[src/rtl/controlador_lote_pkg.sv]
// Shared state codes and default sizing for the conveyor batch sequencer.
// State encoding is visible on the state port, so the codes are fixed.
package controlador_lote_pkg;

  typedef enum logic [1:0] {
    ST_IDLE  = 2'd0,
    ST_RUN   = 2'd1,
    ST_SWAP  = 2'd2,
    ST_EMERG = 2'd3
  } estado_t;

  localparam int BATCH_SIZE_DEF   = 10;
  localparam int IDLE_TIMEOUT_DEF = 5;
  localparam int ITEM_W_DEF       = 4;
  localparam int BATCH_W_DEF      = 8;
  localparam int TMO_W_DEF        = 3;

endpackage

[src/rtl/detector_borda.sv]
// Rising-edge detector: pulse is combinational from din and the registered previous sample.
// Zero latency on the pulse; the sample register updates every cycle, no backpressure.
module detector_borda (
  input  logic clk,
  input  logic rst,
  input  logic din,
  output logic pulse
);

  logic prev_q;
  logic prev_d;

  always_comb begin
    prev_d = din;
  end

  always_ff @(posedge clk or negedge rst) begin
    if (!rst) begin
      prev_q <= 1'b0;
    end else begin
      prev_q <= prev_d;
    end
  end

  assign pulse = din & ~prev_q;

endmodule

[src/rtl/controlador_lote_esteira.sv]
// Conveyor batch sequencer: runs the belt, counts items into batches, halts for box swap/emergency.
// Every output is registered and reflects the inputs sampled on the previous clock edge.
module controlador_lote_esteira
  import controlador_lote_pkg::*;
#(
  parameter int BATCH_SIZE   = BATCH_SIZE_DEF,
  parameter int IDLE_TIMEOUT = IDLE_TIMEOUT_DEF,
  parameter int ITEM_W       = ITEM_W_DEF,
  parameter int BATCH_W      = BATCH_W_DEF,
  parameter int TMO_W        = TMO_W_DEF
) (
  input  logic               clk,
  input  logic               rst,
  input  logic               start,
  input  logic               stop,
  input  logic               perigo,
  input  logic               ack,
  input  logic               sensor,
  input  logic               box_ready,
  output logic               motor_en,
  output logic               LED_vd,
  output logic               LED_vm,
  output logic               starve,
  output logic               batch_done,
  output logic [ITEM_W-1:0]  item_count,
  output logic [BATCH_W-1:0] batch_count,
  output logic [1:0]         state
);

  localparam logic [ITEM_W-1:0] ITEM_FULL = ITEM_W'(BATCH_SIZE);
  localparam logic [ITEM_W-1:0] ITEM_LAST = ITEM_W'(BATCH_SIZE - 1);
  localparam logic [TMO_W-1:0]  TMO_LAST  = TMO_W'(IDLE_TIMEOUT - 1);

  estado_t            state_q, state_d;
  logic [ITEM_W-1:0]  item_q, item_d;
  logic [BATCH_W-1:0] batch_q, batch_d;
  logic [TMO_W-1:0]   tmo_q, tmo_d;
  logic               starve_q, starve_d;
  logic               done_q, done_d;
  logic               motor_q, motor_d;
  logic               vd_q, vd_d;
  logic               vm_q, vm_d;
  logic               item_evt;

  detector_borda u_borda (
    .clk   (clk),
    .rst   (rst),
    .din   (sensor),
    .pulse (item_evt)
  );

  always_comb begin
    state_d  = state_q;
    item_d   = item_q;
    batch_d  = batch_q;
    tmo_d    = tmo_q;
    starve_d = starve_q;
    done_d   = 1'b0;
    case (state_q)
      ST_IDLE: begin
        if (perigo) begin
          state_d = ST_EMERG;
        end else if (start && !stop) begin
          starve_d = 1'b0;
          tmo_d    = '0;
          // A batch interrupted during the swap resumes waiting for the new box
          state_d  = (item_q == ITEM_FULL) ? ST_SWAP : ST_RUN;
        end
      end
      ST_RUN: begin
        if (perigo) begin
          state_d = ST_EMERG;
        end else if (stop) begin
          state_d = ST_IDLE;
        end else if (item_evt) begin
          item_d = item_q + 1'b1;
          tmo_d  = '0;
          if (item_q == ITEM_LAST) begin
            state_d = ST_SWAP;
            done_d  = 1'b1;
            if (batch_q != '1) begin
              batch_d = batch_q + 1'b1;
            end
          end
        end else if (tmo_q == TMO_LAST) begin
          state_d  = ST_IDLE;
          starve_d = 1'b1;
          tmo_d    = '0;
        end else begin
          tmo_d = tmo_q + 1'b1;
        end
      end
      ST_SWAP: begin
        if (perigo) begin
          state_d = ST_EMERG;
        end else if (stop) begin
          state_d = ST_IDLE;
        end else if (box_ready) begin
          state_d = ST_RUN;
          item_d  = '0;
          tmo_d   = '0;
        end
      end
      default: begin
        if (ack && !perigo) begin
          state_d = ST_IDLE;
        end
      end
    endcase

    motor_d = (state_d == ST_RUN);
    vd_d    = (state_d == ST_RUN);
    vm_d    = (state_d == ST_EMERG) || ((state_d == ST_SWAP) && !vm_q);
  end

  always_ff @(posedge clk or negedge rst) begin
    if (!rst) begin
      state_q  <= ST_IDLE;
      item_q   <= '0;
      batch_q  <= '0;
      tmo_q    <= '0;
      starve_q <= 1'b0;
      done_q   <= 1'b0;
      motor_q  <= 1'b0;
      vd_q     <= 1'b0;
      vm_q     <= 1'b0;
    end else begin
      state_q  <= state_d;
      item_q   <= item_d;
      batch_q  <= batch_d;
      tmo_q    <= tmo_d;
      starve_q <= starve_d;
      done_q   <= done_d;
      motor_q  <= motor_d;
      vd_q     <= vd_d;
      vm_q     <= vm_d;
    end
  end

  assign motor_en    = motor_q;
  assign LED_vd      = vd_q;
  assign LED_vm      = vm_q;
  assign starve      = starve_q;
  assign batch_done  = done_q;
  assign item_count  = item_q;
  assign batch_count = batch_q;
  assign state       = state_q;

endmodule

[config.mk]
export PLATFORM = ihp-sg13g2
export DESIGN_NAME = controlador_lote_esteira
export DESIGN_NICKNAME = d
export VERILOG_FILES = /design/src/rtl/controlador_lote_pkg.sv /design/src/rtl/detector_borda.sv /design/src/rtl/controlador_lote_esteira.sv
export SDC_FILE = /design/constraint.sdc
export NUM_CORES = 1
export LEC_CHECK = 0
export ABC_CLOCK_PERIOD_IN_PS = 1300
export BUFFER_PORTS_ARGS = -buffer_cell sg13g2_buf_2
export CAP_MARGIN = 20
export CORE_MARGIN = 20
export CORE_UTILIZATION = 30
export DETAILED_ROUTE_END_ITERATION = 7
export GPL_TIMING_DRIVEN = 0
export MAX_ROUTING_LAYER = Metal4
export PLACE_DENSITY = 0.48
export SYNTH_ARGS = -nofsm -noshare
export SYNTH_HDL_FRONTEND = slang
export SYNTH_SLANG_ARGS = --single-unit
[constraint.sdc]
create_clock -name clk -period 1.3 [get_ports clk]
set_input_delay 0.195 -clock clk [delete_from_list [all_inputs] [get_ports clk]]
set_output_delay 0.195 -clock clk [all_outputs]
set_load 0.02 [all_outputs]
==> Word level (Yosys, flattened, before mapping) <==
Cells that the tools add are included.
{ "word_totals": {"regBits": 22, "inputBits": 8, "output_inout_bits": 19, "word_cells": 92} }
{ "classes": {"n_addsub": 3, "eq_ne": 19, "mux": 42, "bitwise": 4, "reduce_logical": 15} }
{ "op_table": {"columns": ["cell", "count"], "rows": [
  ["$mux W3", 9],
  ["$mux W2", 12],
  ["$mux W4", 6],
  ["$ne A2 B2 Y1 const B", 10],
  ["$reduce_and A7 Y1", 2],
  ["$mux W1", 11],
  ["$pmux W3 S3", 1],
  ["$add A8 B1 Y8 const B", 1],
  ["$eq A4 B4 Y1 const B", 2],
  ["$ne A8 B8 Y1 const B", 1],
  ["$pmux W4 S2", 1],
  ["$reduce_and A8 Y1", 1],
  ["$eq A2 B2 Y1 const B", 3],
  ["$pmux W2 S3", 1],
  ["$reduce_and A6 Y1", 1],
  ["$add A4 B1 Y4 const B", 1],
  ["$eq A2 B1 Y1 const B", 2],
  ["$reduce_bool A2 Y1", 2],
  ["$add A3 B1 Y3 const B", 1],
  ["$eq A3 B3 Y1 const B", 1],
  ["$logic_and A1 B1 Y1", 3],
  ["$logic_not A1 Y1", 3],
  ["$not A1 Y1", 3],
  ["$reduce_bool A3 Y1", 1],
  ["4 further kinds", 4]
]} }

==> Logic depth before layout (Yosys ltp) <==
{ "logic_depth": {"word_depth": 9, "mapped_depth": 5} }

==> Modules after synthesis <==
From an unflattened synthesis, not the netlist that was laid out.
{ "unflattened": {"hier_cells": 126, "area_unflattened_um2": 2062.9} }
{ "modules_own_cells": {"columns": ["mod", "instances", "cells_per_inst", "area_per_inst_um2"], "rows": [
  ["controlador_lote_esteira", 1, 124, 2001.2],
  ["detector_borda", 1, 2, 61.7]
]} }

==> Worst setup path after synthesis <==
OpenSTA, ideal clock, no wires.
{ "synth_timing": {"path_type": "register -> register", "start": "register state_q[0] (netlist: state[0])", "end": "register batch_q[3] (netlist: batch_count[3])", "arrival_ns": 1.046, "required_time_ns": 1.175, "path_slack_ns": 0.129, "stages_incl_launch_ff": 6, "period_less_slack_ns": 1.171, "path_cell_list": "dfrbpq_1 > nor2b_2 > nand2_2 > nor4_2 > nand4_1 > xnor2_1"} }
{ "synth_between": {"elab_chain_cells": 2} }
{ "synth_rtl": {"columns": ["item", "line", "source"], "rows": [
  ["from (decl)", "controlador_lote_esteira.sv:34", "estado_t state_q, state_d;"],
  ["from (signal assigned)", "controlador_lote_esteira.sv:128", "state_q <= state_d;"],
  ["$eq A2 B1 Y1", "controlador_lote_esteira.sv:59", "case (state_q)"],
  ["$reduce_and A6 Y1 (no source line)", null, null],
  ["to (signal assigned)", "controlador_lote_esteira.sv:130", "batch_q <= batch_d;"],
  ["to (decl)", "controlador_lote_esteira.sv:36", "logic [BATCH_W-1:0] batch_q, batch_d;"]
]} }
Every way passes these cells.
A chain may end at the register's enable or synchronous reset.

==> Worst setup path in the final report <==
{ "layout_timing": {"start": "register state_q[1] (netlist: state[1])", "end": "register vm_q (netlist: LED_vm)"} }
{ "layout_between": {"elab_chain_cells": 8} }
{ "layout_rtl": {"columns": ["item", "line", "source"], "rows": [
  ["$mux W2 (on tied branches)", "controlador_lote_esteira.sv:85, controlador_lote_esteira.sv:78", null],
  ["$mux W2", "controlador_lote_esteira.sv:75", "end else if (item_evt) begin"],
  ["$mux W2", "controlador_lote_esteira.sv:73", "end else if (stop) begin"],
  ["$mux W2", "controlador_lote_esteira.sv:71", "if (perigo) begin"],
  ["$pmux W2 S3 *", "controlador_lote_esteira.sv:59", null],
  ["$eq A2 B2 Y1", "controlador_lote_esteira.sv:113", "vm_d = (state_d == ST_EMERG) || ((state_d == ST_SWAP) && !vm_q);"],
  ["$logic_and A1 B1 Y1", "controlador_lote_esteira.sv:113", null],
  ["$logic_or A1 B1 Y1 *", "controlador_lote_esteira.sv:113", null],
  ["via vm_d", "controlador_lote_esteira.sv:42", "logic vm_q, vm_d;"],
  ["to (signal assigned)", "controlador_lote_esteira.sv:136", "vm_q <= vm_d;"],
  ["to (decl)", "controlador_lote_esteira.sv:42", null]
]} }
The timed path passes the listed nets; every way through them passes the cells marked *.

==> results.yml <==
placed_design:
  place_area_sq_um: 2330
  detailed_place_hpwl_um: 3040
  portBuffers: 26
  gp_congestion: 0.638
setup_path:
  worst_ep_required_time_ns: 1.38
  r2r-end: "LED_vm$_DFF_PN0_"
  critPathKind: "register to register"
  worstSetupStartpoint: "state[1]$_DFF_PN0_"
  worstRegToRegCells: 6
  worstSetupEndpointType: "register"
  crit_fanout: 7
  worst_r2r_startpoint: "state[1]$_DFF_PN0_"
  ff2ff_setup_slack_ns: 0.11
  arrival_ns: 1.27
  cp-start-kind: "register"
logic_synthesis:
  synth.cell_area_sq_um: 2060
  syn_inst: 120
  synth_cell_types: 28
  synth_nets: 128
  synth_ff_type: "dfrbpq_1"
  syn_avg_cell_area_sq_um: 17.2
  ys_seq_area_share_pct: 52.3
  yosysWarnings: 1
  ys_ff_latch: 22
timing:
  tightest_slew_ns: 0.247
  fin_skew_ns: 0.00584
  drv_fanout: 0
  fin_tns_setup_ns: 0
  hold_violations: 0
  period_needed_ns: 1.19
  rsz0062_at_grt: "no"
  slew_violations: 0
  whs_ns: 0.0998
  finalCritPeriodShare_pct: 91.5
  slew_headroom_pct: 90.2
  setup_viol: 0
  max_freq_mhz: 840
clock_network:
  cts_buffers: 5
  clk_latency_ns: 0.20
  cts_buffer_depth: 2
  clock-sinks: 22
  clkTransAtPathRegs_ns: 0.05
  cts-root-buf: "buf_4"
  cts_tree: "done"
  cts_hold_buf: 0
  cts_max_level: 2
grt:
  grt_pass1_vias: 1023
  antenna_found_initial: 0
  grt_max_degree: 9
  overflow: 0
  grt_pass1_wl_um: 6180
  grt_usage_pct: 5.15
floorplan:
  die_w_um: 123
  initial_core_util_pct: 31.4
  core-area_sq_um: 6550
  std_cell_rows: 21
  dieArea_sq_um: 15100
  die_y_um: 123
  taps: 0
  ios: 27
routing:
  drc: 0
  drt_wl_total_um: 3870
  wl_per_cell_um: 23.8
  routedLengthmetal2_um: 1950
  dr.pass1.iters: 4
  first_iter_violations: 34
  vias: 992
  dr_wl_metal4_um: 66
  ant_nets: 0
  vias_per_cell: 6.09
  wl_metal3_um: 1860
layout:
  fin_nets: 171
  layout_common_cells: "29 x buf_2, 22 x dfrbpq_1, 13 x o21ai_1, 10 x inv_1"
  final_area_sq_um: 2460
  drive_above_1_share_pct: 25.2
  diodes: 0
  syn_to_final_growth_pct: 19.3
  final_common_cell: "buf_2"
power:
  leakage_nw: 264
  p_int_mw: 1.31
  p_seq_share_pct: 64.1
  finalPower_mw: 1.70
  p_switching_mw: 0.392
  vdd_drop_max_v: 0.00654
  power.density_nw_per_um2: 694
  clockPowerShare_pct: 17.9
  power_frac_comb_pct: 18.0
  switching_share_pct: 23.0
min_path:
  min-delay-start: "sensor"
  hold_path_end: "u_borda.prev_q$_DFF_PN0_"
  hold_depth: 1
  worstHoldPathType: "input port to register"
run:
  cap_violations: 0
run_status:
  outcome: "completed"
[area by class of cell]
cell class / count / area (sq um)
multi-input cells: 89 / 931
plain buffers: 1 / 7.26
flip-flops and latches: 22 / 1080
fillers: 429 / 4100
clock inverters: 2 / 10.9
repair buffers: 36 / 314
inverters: 8 / 43.5
clock buffers: 5 / 72.6
[cells by family after synthesis]
group	Yosys count	synth area share [%]
and+or+nand+nor	57	27.6
AOI/OAI and AO/OA	25	12.5
DFF	22	52.3
buffers and inverters	9	2.47
xor gates and xnor gates	6	4.23
muxes	1	0.881
[cells in the mapped netlist (2+ instances only)]
cell type,number,area (sq um)
a221oi_1,2,29.0
or4_1,2,29.0
nor3_1,4,36.3
nor2_1,8,58.1
nand2_1,8,58.1
nand2b_1,2,18.1
nor2b_1,3,27.2
a21oi_1,3,27.2
a21o_1,4,50.8
o21ai_1,13,118
inv_1,8,43.5
nand3_1,6,54.4
and4_1,3,43.5
or2_1,4,36.3
nand2b_2,3,43.5
nand4_1,2,21.8
dfrbpq_1,22,1080
xnor2_1,5,72.6
nor2b_2,2,25.4
a22oi_1,3,32.5
and2_1,5,45.4
nand3b_1,2,25.4
[power by group through the flow]
stage	registers (mW)	clock network, mW	logic [mW]
6_report	1.09	0.305	0.307
3_3_place_gp	1.11	0	0.272
5_1_grt	1.10	0.339	0.340
3_5_place_dp	1.10	0	0.304
2_1_floorplan	1.14	0	0.140
4_1_cts	1.09	0.308	0.307
[worst max path at each step]
stage	to	slack, ns	cells past startpoint
finish	LED_vm$_DFF_PN0_	0.11	6
floorplan	batch_count[3]$_DFFE_PN0P_	0.13	5
detailed placement	batch_count[3]$_DFFE_PN0P_	0.03	6
CTS	batch_count[3]$_DFFE_PN0P_	0.01	6
global placement	item_count[2]$_DFFE_PN0P_	0.02	5
global route	LED_vm$_DFF_PN0_	0.02	6
[metal layers]
| metal | GRT usage (%) | up-vias | part of all wire [%] |
|---|---|---|---|
| Metal5 | - | - | 0 |
| Metal4 | 0 | 0 | 1.7 |
| Metal3 | 6.39 | 20 | 48 |
| Metal2 | 8.65 | 449 | 50 |
| Metal1 | - | 523 | - |
[repair_timing]
item / CTS / global route
pin swaps: 0 / 1
gates resized for setup: 0 / 1
setup buffers: 2 / 3
setup endpoints to repair: 1 / 10
[flip-flops by register name, summed over array words and instances (netlist names)]
signal / cells
batch_count: 8
item_count: 4
LED_vm: 1
tmo_q: 3
LED_vd: 1
starve: 1
u_borda.prev_q: 1
batch_done: 1
state: 2
[stage by stage]
step | utilization [%] | worst slack [ns] | instances
2_1_floorplan | - | 0.129 | 120
3_3_place_gp | 35.0 | 0.0186 | 146
3_5_place_dp | 35.6 | 0.0251 | 151
4_1_cts | 37.1 | 0.0120 | 160
5_1_grt | 37.5 | 0.0181 | 163
6_report | 37.5 | 0.110 | 163
[worst max-delay path: stages (launching register included)]
cell and delay, ns:
dfrbpq_1 0.26, nor2b_2 0.16, buf_1 0.11, a22oi_1 0.07
a221oi_1 0.23, or4_1 0.16, and2_1 0.08
(Power assumes the default switching activity.)
